**config.mk**
```make
export PLATFORM = ihp-sg13g2
export DESIGN_NAME = kb_color_ctrl
export DESIGN_NICKNAME = d
export VERILOG_FILES = /design/src/rtl/kb_color_ctrl.sv
export SDC_FILE = /design/constraint.sdc
export NUM_CORES = 1
export LEC_CHECK = 0
export BUFFER_PORTS_ARGS = -buffer_cell sg13g2_buf_2
export CORE_MARGIN = 25
export CORE_UTILIZATION = 35
export CTS_BUF_LIST = sg13g2_buf_8 sg13g2_buf_16
export CTS_CLUSTER_DIAMETER = 150
export DETAILED_ROUTE_END_ITERATION = 6
export SLEW_MARGIN = 10
export SYNTH_ARGS = -nofsm -noshare
export SYNTH_HDL_FRONTEND = slang
export SYNTH_SLANG_ARGS = --single-unit
```
**constraint.sdc**
```tcl
create_clock -name clk -period 2.5 [get_ports clk]
set_clock_uncertainty 0.1 [all_clocks]
set_input_delay 0.25 -clock clk [delete_from_list [all_inputs] [get_ports clk]]
set_output_delay 0.25 -clock clk [all_outputs]
set_load 0.01 [all_outputs]
```
**src/rtl/kb_color_ctrl.sv**
```systemverilog
// kb_color_ctrl: PS/2 scan-code decoder feeding a frame-synchronous colour code.
// Decodes make / E0-extended / F0-break sequences, tracks the held key and
// presents the latest make code to the colour lookup only on frame_tick.
// Optional feature macro: KB_RELEASE_CLEAR_EN (releasing the held key reverts
// the displayed code to 8'h00 on the next frame tick).
module kb_color_ctrl #(
  parameter int unsigned TIMEOUT_CYCLES = 1000000
) (
  input  logic       clk,
  input  logic       rst,
  input  logic [7:0] byte_in,
  input  logic       byte_valid,
  input  logic       frame_tick,
  output logic [7:0] kb_code,
  output logic       ext_flag,
  output logic       key_held,
  output logic       code_changed,
  output logic [7:0] err_cnt
);

  localparam int unsigned CW = $clog2(TIMEOUT_CYCLES + 1);
  localparam logic [7:0] B_EXT = 8'hE0;
  localparam logic [7:0] B_BRK = 8'hF0;

  typedef enum logic [1:0] {S_IDLE, S_EXT, S_BRK, S_EXT_BRK} state_t;

  state_t          state;
  state_t          next_state;
  logic [CW-1:0]   to_cnt;
  logic [8:0]      pending;
  logic            pend_valid;
  logic [8:0]      held;

  logic            is_make;
  logic            is_break;
  logic            is_err;
  logic            dec_ext;
  logic            timeout;
  logic            brk_match;
  logic            is_prefix;

  assign is_prefix = (byte_in == B_EXT) || (byte_in == B_BRK);
  assign timeout   = (state != S_IDLE) && !byte_valid &&
                     (to_cnt == CW'(TIMEOUT_CYCLES - 1));
  assign brk_match = is_break && key_held && ({dec_ext, byte_in} == held);

  // Decode the current byte against the prefix state
  always_comb begin
    next_state = state;
    is_make    = 1'b0;
    is_break   = 1'b0;
    is_err     = 1'b0;
    dec_ext    = 1'b0;
    if (byte_valid) begin
      unique case (state)
        S_IDLE: begin
          if (byte_in == B_EXT)      next_state = S_EXT;
          else if (byte_in == B_BRK) next_state = S_BRK;
          else                       is_make = 1'b1;
        end
        S_EXT: begin
          dec_ext = 1'b1;
          if (byte_in == B_BRK)      next_state = S_EXT_BRK;
          else if (byte_in == B_EXT) next_state = S_EXT;
          else begin
            is_make    = 1'b1;
            next_state = S_IDLE;
          end
        end
        S_BRK, S_EXT_BRK: begin
          dec_ext    = (state == S_EXT_BRK);
          next_state = S_IDLE;
          if (is_prefix) is_err   = 1'b1;
          else           is_break = 1'b1;
        end
        default: next_state = S_IDLE;
      endcase
    end else if (timeout) begin
      next_state = S_IDLE;
      is_err     = 1'b1;
    end
  end

  // Prefix FSM, inter-byte timeout counter and saturating error counter
  always_ff @(posedge clk) begin
    if (rst) begin
      state   <= S_IDLE;
      to_cnt  <= '0;
      err_cnt <= '0;
    end else begin
      state <= next_state;
      if (state == S_IDLE || byte_valid || timeout) to_cnt <= '0;
      else                                          to_cnt <= to_cnt + 1'b1;
      if (is_err && err_cnt != 8'hFF) err_cnt <= err_cnt + 8'd1;
    end
  end

  // Pending code, held-key tracking and frame-synchronous display update
  always_ff @(posedge clk) begin
    if (rst) begin
      pending      <= '0;
      pend_valid   <= 1'b0;
      held         <= '0;
      key_held     <= 1'b0;
      kb_code      <= '0;
      ext_flag     <= 1'b0;
      code_changed <= 1'b0;
    end else begin
      code_changed <= 1'b0;
      // Tick consumes the old pending value; a same-cycle make below re-arms it.
      if (frame_tick && pend_valid) begin
        {ext_flag, kb_code} <= pending;
        pend_valid          <= 1'b0;
        code_changed        <= (pending != {ext_flag, kb_code});
      end
      if (is_make) begin
        pending    <= {dec_ext, byte_in};
        pend_valid <= 1'b1;
        held       <= {dec_ext, byte_in};
        key_held   <= 1'b1;
      end else if (brk_match) begin
        key_held <= 1'b0;
`ifdef KB_RELEASE_CLEAR_EN
        pending    <= '0;
        pend_valid <= 1'b1;
`else
        pending    <= pending;
`endif
      end
    end
  end

endmodule

```
### After elaboration in Yosys (flattened, before gate mapping)

Cells that the tools add are included.

| cells by class | value |
|---|---|
| add/sub/neg operators | 2 |
| multipliers | 0 |
| div/mod/pow operators | 0 |
| $lt $le $gt $ge | 0 |
| eq/ne operators | 10 |
| shift-type cells | 0 |
| muxes and demuxes | 26 |
| bitwise gates (word level) | 1 |
| reduce and logical (&&, ||, !) cells | 19 |

Operator list:

| operator | number |
|---|---|
| adder 20 x 1 -> 20 bit, second input constant | 1 |
| == test 20 bit, second input constant | 1 |
| two-way mux 1 bit | 18 |
| == test 8 bit, second input constant | 2 |
| two-way mux 2 bit | 5 |
| == test 9 bit | 1 |
| != test 9 bit | 1 |
| adder 8 x 1 -> 8 bit, second input constant | 1 |
| != test 8 bit, second input constant | 1 |
| nonzero test 2 bit | 4 |
| logical AND 1 bit | 6 |
| case mux 2 bit (3 select lines) | 1 |
| OR reduction 2 bit | 3 |
| == test 2 bit, second input constant | 2 |
| != test 4 bit, second input constant | 1 |
| case mux 1 bit (2 select lines) | 2 |
| logical OR 1 bit | 3 |
| == test 2 x 1 -> 1 bit, second input constant | 1 |
| logical NOT 2 bit | 1 |
| AND reduction 2 bit | 1 |
| logical NOT 1 bit | 1 |
| NOT 1 bit | 1 |

| word-level totals | value |
|---|---|
| bits in registers | 51 |
| bits in latches | 0 |
| RAM bits | 0 |
| memory bits (read-only) | 0 |
| input bits | 12 |
| output and inout port bits | 19 |
| logic and storage cells | 67 |
| memories kept | 0 |

### Depth between registers and ports, before layout

Gate-level depths: netlist of the first run.

| logic depth | value |
|---|---|
| word-level depth | 9 |
| mapped depth | 7 |
| mapped depth without buffers | 6 |

### Worst setup path before layout of the first run

Ideal clock, no wire load.

| timing | value |
|---|---|
| kind | register to register |
| from | register to_cnt[0] |
| to | register err_cnt[7] |
| library setup time | 0.126 ns |
| arrival | 1.131 ns |
| data required time | 2.274 ns |
| path slack | 1.143 ns |
| stages on the path, launching flop included | 8 |
| buffers on the path | 1 |
| period minus slack after synthesis | 1.357 ns |
| cells stage by stage | dfrbpq_1 -> and4_2 -> and3_2 -> and3_2 -> a221oi_1 -> buf_4 -> nand3b_1 -> a21oi_1 |

| between the ends | value |
|---|---|
| word-level cells in the longest chain between the ends | 5 |

RTL lines:

| item | RTL line | text |
|---|---|---|
| start, declared | 29 | `logic [CW-1:0] to_cnt;` |
| start signal, assigned | 93 | `else to_cnt <= to_cnt + 1'b1;` |
| == test 20 bit | 44 | `(to_cnt == CW'(TIMEOUT_CYCLES - 1));` |
| logical AND 1 bit | 43 | `assign timeout = (state != S_IDLE) && !byte_valid &&` |
| two-way mux 1 bit | 78 | `end else if (timeout) begin` |
| two-way mux 1 bit | 54 | `if (byte_valid) begin` |
| logical AND 1 bit | 94 | `if (is_err && err_cnt != 8'hFF) err_cnt <= err_cnt + 8'd1;` |
| end signal, assigned | 94 |  |
| end, declared | 18 | `output logic [7:0] err_cnt` |

Every way passes these cells.
A chain may end at the register's enable or synchronous reset.

### Worst setup path in the final report of the first run

| timing | value |
|---|---|
| from | register to_cnt[0] |
| to | register err_cnt[1] |

Same word-level chain as after synthesis.

==> impl_metrics.yaml, run 1 <==
status:
  outcome: "complete, no violations"
power_and_ir_drop:
  leakagePower_nw: 489
  p_sw_uw: 252
  internal_power_mw: 1.41
  p_sw_share_pct: 15.1
  power_frac_comb_pct: 3.9
  p_seq_share_pct: 67.7
  ir_drop_mv: 3.05
  p_clk_share_pct: 28.5
  p_total_mw: 1.67
  p_per_area_nw_per_um2: 297
timing:
  timing.final.crit_share_pct: 67.2
  tightest_slew_ns: 0.481
  slew_headroom_pct: 80.8
  setup_tns_ns: 0
  finalCriticalPeriod_ns: 1.68
  hold_viol_final: 0
  setup_violations: 0
  max_freq_ghz: 0.596
  report.final.slew_viol_count: 0
  drv_fanout: 0
  rsz0062_at_grt: "no"
drt:
  via_per_inst: 5.32
  ant_nets: 0
  dr.pass1.iters: 4
  drt-total-wl_um: 7840
  remaining_drc_errors: 0
  vias: 2000
  avgRoutedWirePerCell_um: 20.8
  drt_iter0_drc: 106
layout:
  finalInstanceArea_sq_um: 5620
  area_growth_syn_to_layout_pct: 18.5
  final_nets: 385
  antenna_cells: 0
  utilization_pct: 42.8
  final_cells: 376
  drive_gt1_share_pct: 13.0
clocking:
  cts_sinks: 51
  clock-root-buffer: "buf_8"
  post_cts_resized: 0
  cts.path.max_buffers: 2
  clk_latency_ns: 0.17
  htreeDepth: 3
  post-cts-setup-buffer-count: 0
  cts_hold_buffers: 0
  clk_pin_slew_worst_paths_ns: 0.03
  cts_tree: "done"
  numCtsBuffers: 9
place:
  dp_cells: 362
  dp_hpwl_um: 6200
  gp_congestion: 0.482
  placed_cell_area_sq_um: 5380
  portBuffers: 30
worst_hold_path:
  worstHoldPathType: "in -> reg"
global_routing:
  grt_pass1_wl_um: 12800
  gr-usage-all-layers_pct: 3.95
  grt_pass1_vias: 2036
  grt-busiest-layer: "Metal2"
  grt_overflow_total: 0
  antenna_found_initial: 0
  use_metal4_pct: 0
  metal3_usage_pct: 5.83
  grtUsagemetal2_pct: 10.5
  grt_max_degree: 9
floorplanning:
  die-width_um: 166
  die_height_um: 166
  ioPinCount: 31
  start_util_pct: 36.1
  core_sq_um: 13100
  floorplan.rows: 30
  dieArea_sq_um: 27700
  tapCellCount: 0
setup_path:
  cp.arrival_ns: 1.63
  end_kind: "flop"
  critPathMaxFanout: 8
  critPathLaunchType: "flop"
  path_class: "reg -> reg"
  required_ns: 2.45
yosys:
  ys_ff_latch: 51
  syn_inst: 280
  ys.flop_type: "dfrbpq_1"
  yosysWarnings: 1
  synth_area_leader_cell: "dfrbpq_1"
  synth_area_sq_um: 4740
  syn_avg_cell_area_sq_um: 16.9
  yosys.area.top_type_share_pct: 52.7
  yosysUniqueCellTypes: 31
  yosysSeqAreaShare_pct: 52.7
  yosysMostFrequentCell: "dfrbpq_1"
  synth_common_cells: "dfrbpq_1 (51), nand2_1 (47), a21oi_1 (27)"
  synth_area_leaders: "dfrbpq_1 (53%), nand2_1 (7.2%), xor2_1 (5.8%)"
job:
  cap_violations: 0
## logic make-up (layout without fill, tap and decap cells)
| group | after synthesis | after routing | synth area share, % |
|---|---|---|---|
| and+or+nand+nor | 133 | 133 | 25.2 |
| DFF | 51 | 51 | 52.7 |
| AOI/OAI and AO/OA | 40 | 40 | 7.92 |
| xor gates and xnor gates | 37 | 37 | 11.3 |
| buffers and inverters | 18 | 64 | 2.64 |
| other | 1 | 51 | 0.153 |
## sequential cells by signal, summed over array words and instances, names as in the netlist
register	flops
code_changed	1
held	9
key_held	1
ext_flag	1
err_cnt	8
pend_valid	1
to_cnt	20
kb_code	8
state	2
## worst paths after layout
path | slack (ns) | from | cells after the start | end
max | 0.82 | to_cnt[0] | 7 | err_cnt[1]
min | 0.16 | rst | 2 | state[1]
max reg2reg | 0.82 | to_cnt[0] | 7 | err_cnt[1]
min reg2reg | 0.22 | to_cnt[0] | 1 | to_cnt[0]
## critical path: stages, from the launching register on
cell	delay (ns)
dfrbpq_1	0.23
and4_2	0.21
and3_2	0.17
and3_2	0.16
a221oi_1	0.21
buf_1	0.20
or3_2	0.20
a21oi_1	0.08
## per-layer routing
| layer | share of wire [%] | vias up | routed length (um) |
|---|---|---|---|
| Metal5 | 0 | - | 0 |
| Metal4 | 0.79 | 0 | 62 |
| Metal3 | 42 | 12 | 3280 |
| Metal2 | 57 | 866 | 4490 |
| Metal1 | - | 1122 | - |
## per-stage QoR
step	hold slack, ns	worst slack, ns
after CTS	0.151	0.813
after detailed placement	0.209	0.831
after floorplan	0.180	1.14
after global placement	0.199	0.904
final	0.157	0.821
after global routing	0.157	0.725
## power groups by stage
| stage | combinational (mW) | sequential, mW | clock [mW] |
|---|---|---|---|
| global placement | 0.0627 | 1.14 | 0 |
| CTS | 0.0639 | 1.13 | 0.489 |
| detailed placement | 0.0637 | 1.14 | 0 |
| floorplan | 0.0404 | 1.14 | 0 |
| global route | 0.0728 | 1.13 | 0.518 |
| finish | 0.0646 | 1.13 | 0.474 |
## cells in the final DEF (no fill, tap or decap), types with 2 or more instances in the layout
master / netlist / layout
buf_2: 2 / 30
o21ai_1: 10 / 10
tiehi: 1 / 51
nor2b_1: 6 / 6
dfrbpq_1: 51 / 51
nor2_1: 24 / 24
nand2b_1: 4 / 4
nand2_1: 47 / 47
buf_1: 6 / 11
a221oi_1: 2 / 2
or2_1: 3 / 3
buf_8: 0 / 9
and3_2: 2 / 2
or3_2: 4 / 4
nand3_1: 8 / 8
and2_1: 8 / 8
nand4_1: 10 / 10
and4_2: 2 / 2
nor4_1: 4 / 4
xnor2_1: 18 / 18
and4_1: 3 / 3
inv_1: 9 / 14
a21oi_1: 27 / 27
nor3_1: 3 / 3
xor2_1: 19 / 19
## area by class of cell
cell class	instances	area, sq um
multi-input cells	210	2110
tie cells	51	370
fillers	807	7500
clock inverters	5	27.2
repair buffers	41	352
inverters	9	49.0
flip-flops and latches	51	2500
clock buffers	9	212
Power figures use the tool's default switching activity.
==> run 2: changes to the inputs <==
ABC_AREA = 1   (was unset)
clock period = 1.65 ns   (was 2.5 ns; I/O delays follow)
==> run 2 against run 1 <==
Setup slack lost 0.77 ns. Core utilization grew 2.2 points. Register-to-register slack lost 0.77 ns. Sequential power grew 54%. Flip-flop and latch count is the same. Non-clock buffer count grew 17. Via count grew 3.2%. Power grew 56%. Global-route usage is essentially flat. Cell count grew 6.9%. Largest power group unchanged.
==> impl_metrics.yaml, run 2 <==
status:
  outcome: "complete, no violations"
global_routing:
  grt-busiest-layer: "Metal2"
  grt_max_degree: 9
  grt_pass1_wl_um: 11900
  grt_overflow_total: 0
  use_metal4_pct: 0
  antenna_found_initial: 0
  grtUsagemetal2_pct: 9.89
  grt_pass1_vias: 2043
  gr-usage-all-layers_pct: 3.93
  metal3_usage_pct: 6.23
setup_path:
  critPathLaunchType: "flop"
  cp.arrival_ns: 1.56
  critPathSlowestCell: "dfrbpq_2"
  critPathMostFrequentCell: "nor3_2"
  path_delay_family: "simple AND/OR/NAND/NOR gates"
  required_ns: 1.61
  end_kind: "flop"
  path_class: "reg -> reg"
  critPathMaxFanout: 3
  critPathMaxStageDelay_ns: 0.19
  cp_cell_sequence: "nand2_2 > nor3_2 > nand4_1 > nor3_2 > nand3_1 > nor3_2 > nand3_1 > buf_2 > nor2_2 > and2_1 > buf_1 > nor2_1"
  cp_num_buf_inv: 2
place:
  dp_hpwl_um: 5840
  placed_cell_area_sq_um: 5230
  gp_congestion: 0.498
  portBuffers: 30
layout:
  finalInstanceArea_sq_um: 5570
  drive_gt1_share_pct: 14.4
  ff_latch_area_sq_um: 2500
  final_common_cell: "tiehi"
  top_register: "to_cnt"
  largest_registers: "to_cnt: 20 flops, held: 9 flops"
  most-common-layout-cells: "tiehi (51), dfrbpq_1 (49), inv_1 (47), nor2_1 (39), buf_2 (34)"
  area_growth_syn_to_layout_pct: 23.5
  antenna_cells: 0
  utilization_pct: 45.0
  nFillCells: 775
  largest_register_ffs: 20
  final_nets: 411
  multi_input_area_sq_um: 1740
yosys:
  yosysUniqueCellTypes: 25
  ys_ff_latch: 51
  syn_avg_cell_area_sq_um: 15.8
  synth_area_leader_cell: "dfrbpq_1"
  yosysSeqAreaShare_pct: 55.4
  synth_area_leaders: "dfrbpq_1 (55%), nor2_1 (6.4%), nor3_1 (5.2%)"
  synth_common_cells: "dfrbpq_1 (51), inv_1 (43), nor2_1 (40)"
  yosysWarnings: 1
  synth_area_sq_um: 4510
  yosysMostFrequentCell: "dfrbpq_1"
  yosys.area.top_type_share_pct: 55.4
  ys.flop_type: "dfrbpq_1"
  syn_inst: 286
clocking:
  clk_latency_ns: 0.18
  cts_tree: "done"
  numCtsBuffers: 9
  cts_hold_buffers: 0
  clk_pin_slew_worst_paths_ns: 0.03
  clock-root-buffer: "buf_8"
  htreeDepth: 3
  cts.path.max_buffers: 2
  cts_sinks: 51
timing:
  setup_tns_ns: 0
  slew_headroom_pct: 91.3
  tightest_slew_ns: 0.219
  max_freq_ghz: 0.624
  timing.final.crit_share_pct: 97.2
  hold_viol_final: 0
  rsz0062_at_grt: "yes"
  drv_fanout: 0
  setup_violations: 0
  report.final.slew_viol_count: 0
  finalCriticalPeriod_ns: 1.60
drt:
  drt-total-wl_um: 7420
  drt_iter0_drc: 93
  via_per_inst: 5.13
  vias: 2064
  ant_nets: 0
  avgRoutedWirePerCell_um: 18.5
  dr.pass1.iters: 4
  remaining_drc_errors: 0
floorplanning:
  floorplan.rows: 29
  tapCellCount: 0
  start_util_pct: 36.5
  core_sq_um: 12400
  ioPinCount: 31
  die-width_um: 164
  die_height_um: 164
  dieArea_sq_um: 26700
job:
  cap_violations: 0
power_and_ir_drop:
  ir_drop_mv: 5.68
  leakagePower_nw: 441
  p_per_area_nw_per_um2: 468
worst_hold_path:
  worstHoldPathType: "in -> reg"
-- run 2: changes by cell type after synthesis, sizes merged, moves of 5 or more --
| cell | delta |
|---|---|
| inv | +34 |
| xnor2 | -6 |
| and2 | -6 |
| nand4 | -5 |
| nor2 | +17 |
| o21ai | +12 |
| and4 | -5 |
| nand2 | -26 |
| xor2 | -17 |
| nor3 | +26 |
-- run 2: cells by family (layout without fill, tap and decap cells) --
group                     Yosys count  count (layout)  share of synthesized area (%)
and+or+nand+nor                   120             120                           23.3
AOI/OAI and AO/OA                  51              51                           10.4
DFF                                51              51                           55.4
buffers and inverters              49             115                           6.16
xor gates and xnor gates           14              14                           4.51
other                               1              51                          0.161
-- run 2: path summary, 6_finish.rpt --
path / startpoint / endpoint / slack (ns) / cells after the start
min reg2reg: err_cnt[7] / err_cnt[7] / 0.20 / 2
max reg2reg: to_cnt[1] / to_cnt[16] / 0.05 / 12
min: rst / pend_valid / 0.07 / 2
max: to_cnt[1] / to_cnt[16] / 0.05 / 12
-- run 2: final cells by class --
class,instances,share of cell area [%]
Clock inverter,5,0.489
Clock buffer,9,3.81
Multi-Input combinational cell,185,31.2
Timing Repair Buffer,58,8.66
Sequential cell,51,44.9
Tie cell,51,6.64
Inverter,43,4.23
-- run 2: what timing repair did --
action,4_1_cts,5_1_grt
pin swaps,1,5
resized for setup,0,9
setup buffers,2,8
setup endpoints to repair,1,11
-- run 2: power by group --
part / total (mW) / switching (mW) / internal [mW]
logic: 0.137 / 0.0835 / 0.0535
clock network: 0.724 / 0.313 / 0.411
registers: 1.74 / 0.0242 / 1.72
total: 2.60 / 0.420 / 2.18
-- run 2: layer usage --
metal / part of all wire (%) / routed length [um]
Metal4: 0.92 / 68
Metal5: 0 / 0
Metal3: 44 / 3230
Metal2: 55 / 4120
-- run 2: per-stage QoR --
step           std cells  hold WS, ns  setup WS, ns  power (mW)
6_report             402       0.0651        0.0465        2.60
4_1_cts              394       0.0591      -0.00408        2.62
3_5_place_dp         378        0.183       0.00206        1.89
5_1_grt              402       0.0682        -0.103        2.69
2_1_floorplan        336        0.124       0.00108        1.84
3_3_place_gp         378        0.169        0.0625        1.89
==> run 3: changes to the inputs <==
CORE_UTILIZATION = 40   (was 35)
==> run 3 against run 2 <==
Sequential share of layout area is 0.12 points lower. Critical path depth down 1. Cell area grew 0.26%. Register-to-register slack got worse by 0.02 ns. Flip-flop and latch count unchanged. Fmax decreased by 1.2%. Via count down 0.24%. Combinational power is essentially flat. Hold slack got worse by 0.025 ns. Sequential power barely moved. Setup slack worse by 0.020 ns. Clock-buffer cell count is the same. Critical path type unchanged. Largest cell class unchanged. Highest routed layer is now Metal5.
==> impl_metrics.yaml, run 3 (synthesis gave the netlist of run 2 again) <==
floorplanning:
  die_height_um: 156
  core_sq_um: 10800
  start_util_pct: 41.8
  ioPinCount: 31
  tapCellCount: 0
  floorplan.rows: 27
  dieArea_sq_um: 24400
  die-width_um: 156
timing:
  finalCriticalPeriod_ns: 1.62
  timing.final.crit_share_pct: 98.4
  slew_headroom_pct: 90.4
  setup_violations: 0
  max_freq_ghz: 0.616
  hold_viol_final: 0
  report.final.slew_viol_count: 0
  drv_fanout: 0
  tightest_slew_ns: 0.241
  rsz0062_at_grt: "yes"
layout:
  top_register: "to_cnt"
  ff_latch_area_sq_um: 2500
  nFillCells: 633
  final_cells: 403
  final_nets: 412
  area_growth_syn_to_layout_pct: 23.9
  antenna_cells: 0
  most-common-layout-cells: "tiehi (51), dfrbpq_1 (49), inv_1 (47), nor2_1 (40), buf_2 (30)"
  drive_gt1_share_pct: 14.1
  final_common_cell: "tiehi"
  multi_input_area_sq_um: 1750
  largest_registers: "to_cnt: 20 flops, held: 9 flops"
  largest_register_ffs: 20
  finalInstanceArea_sq_um: 5580
global_routing:
  grt_pass1_vias: 2011
  gr-usage-all-layers_pct: 4.32
  antenna_found_initial: 0
  grt_pass1_wl_um: 11900
  grt_overflow_total: 0
  grt_max_degree: 9
drt:
  ant_nets: 0
  via_per_inst: 5.11
  wl_metal4_um: 223
  wl_metal2_um: 4110
  remaining_drc_errors: 0
  vias: 2059
  avgRoutedWirePerCell_um: 18.4
  drt-total-wl_um: 7420
  dr.pass1.iters: 4
  drt_iter0_drc: 129
  metal3_length_um: 3080
place:
  gp_congestion: 0.491
  dp_cells: 377
  dp_hpwl_um: 5840
  placed_cell_area_sq_um: 5220
  portBuffers: 30
clocking:
  cts_hold_buffers: 0
  clk_latency_ns: 0.17
  cts.path.max_buffers: 2
  clk_pin_slew_worst_paths_ns: 0.03
  clock-root-buffer: "buf_8"
  cts_tree: "done"
  numCtsBuffers: 9
  htreeDepth: 3
  cts_sinks: 51
setup_path:
  required_ns: 1.60
  end_kind: "flop"
  cp_cell_sequence: "nand2_2 > nor3_2 > nand4_1 > nor3_2 > nand3_1 > nor3_2 > nand3_1 > nor3_2 > nand2_2 > nand2b_2 > nor2b_2"
  critPathLaunchType: "flop"
  critPathMaxFanout: 4
  critPathMostFrequentCell: "nor3_2"
  cp.arrival_ns: 1.58
  path_class: "reg -> reg"
  critPathMaxStageDelay_ns: 0.19
  ff2ff_path_depth: 11
  critPathSlowestCell: "dfrbpq_2"
power_and_ir_drop:
  p_total_mw: 2.59
  ir_drop_mv: 8.14
  p_per_area_nw_per_um2: 463
  leakagePower_nw: 344
worst_hold_path:
  worstHoldPathType: "in -> reg"
  min_path_cells: 2
status:
  outcome: "complete, no violations"
job:
  cap_violations: 0
-- run 3: cell count changes in the layout (fill, tap and decap cells not counted), moves of 2 or more --
cell / previous run / this run
buf_1: 24 / 29
buf_2: 34 / 30
nand2_1: 19 / 17
nand2_2: 2 / 4
-- run 3: metal layers --
metal,share of wire [%],track usage (%),vias to the layer above
Metal5,0.094,0,-
Metal4,3.0,0,3
Metal1,-,-,1161
Metal3,41,6.67,39
Metal2,55,11.1,856
-- run 3: through the flow --
step | worst slack [ns] | hold slack (ns) | TNS, ns | util, %
floorplan | 0.00108 | 0.124 | 0 | -
CTS | -0.00404 | 0.0303 | -0.00404 | 50.7
global route | -0.110 | 0.0350 | -0.292 | 51.8
finish | 0.0270 | 0.0401 | 0 | 51.8
detailed placement | -0.00558 | 0.171 | -0.00558 | 48.5
global placement | 0.0542 | 0.169 | 0 | 48.5
-- run 3: what timing repair did --
action,in CTS,in global routing
pin swaps,0,5
gates cloned,0,0
resized for setup,2,7
endpoints found under the hold margin,0,0
setup buffers,0,12
endpoints found under the setup margin,1,8
-- run 3: cell type report --
class                           count  share of cell area (%)
Sequential cell                    51                    44.8
Multi-Input combinational cell    185                    31.4
Timing Repair Buffer               59                    8.64
Tie cell                           51                    6.63
Inverter                           43                    4.22
Clock buffer                        9                    3.80
Clock inverter                      5                   0.487
-- run 3: critical path: cells and delay by family, from the launching register on --
kind,cells,cell delay [ns]
simple gates,11,1.22
flops,1,0.19
-- run 3: worst paths after layout --
path | start | endpoint | slack [ns]
worst max register to register | to_cnt[1] | to_cnt[19] | 0.03
worst min-delay path | rst | err_cnt[5] | 0.04
worst min register to register | err_cnt[7] | err_cnt[7] | 0.20
worst max-delay path | to_cnt[1] | to_cnt[19] | 0.03
-- run 3: report_power, final --
part           internal, mW  total (mW)  switching [mW]
Combinational        0.0531       0.137          0.0837
Clock                 0.410       0.706           0.295
Sequential             1.72        1.74          0.0236
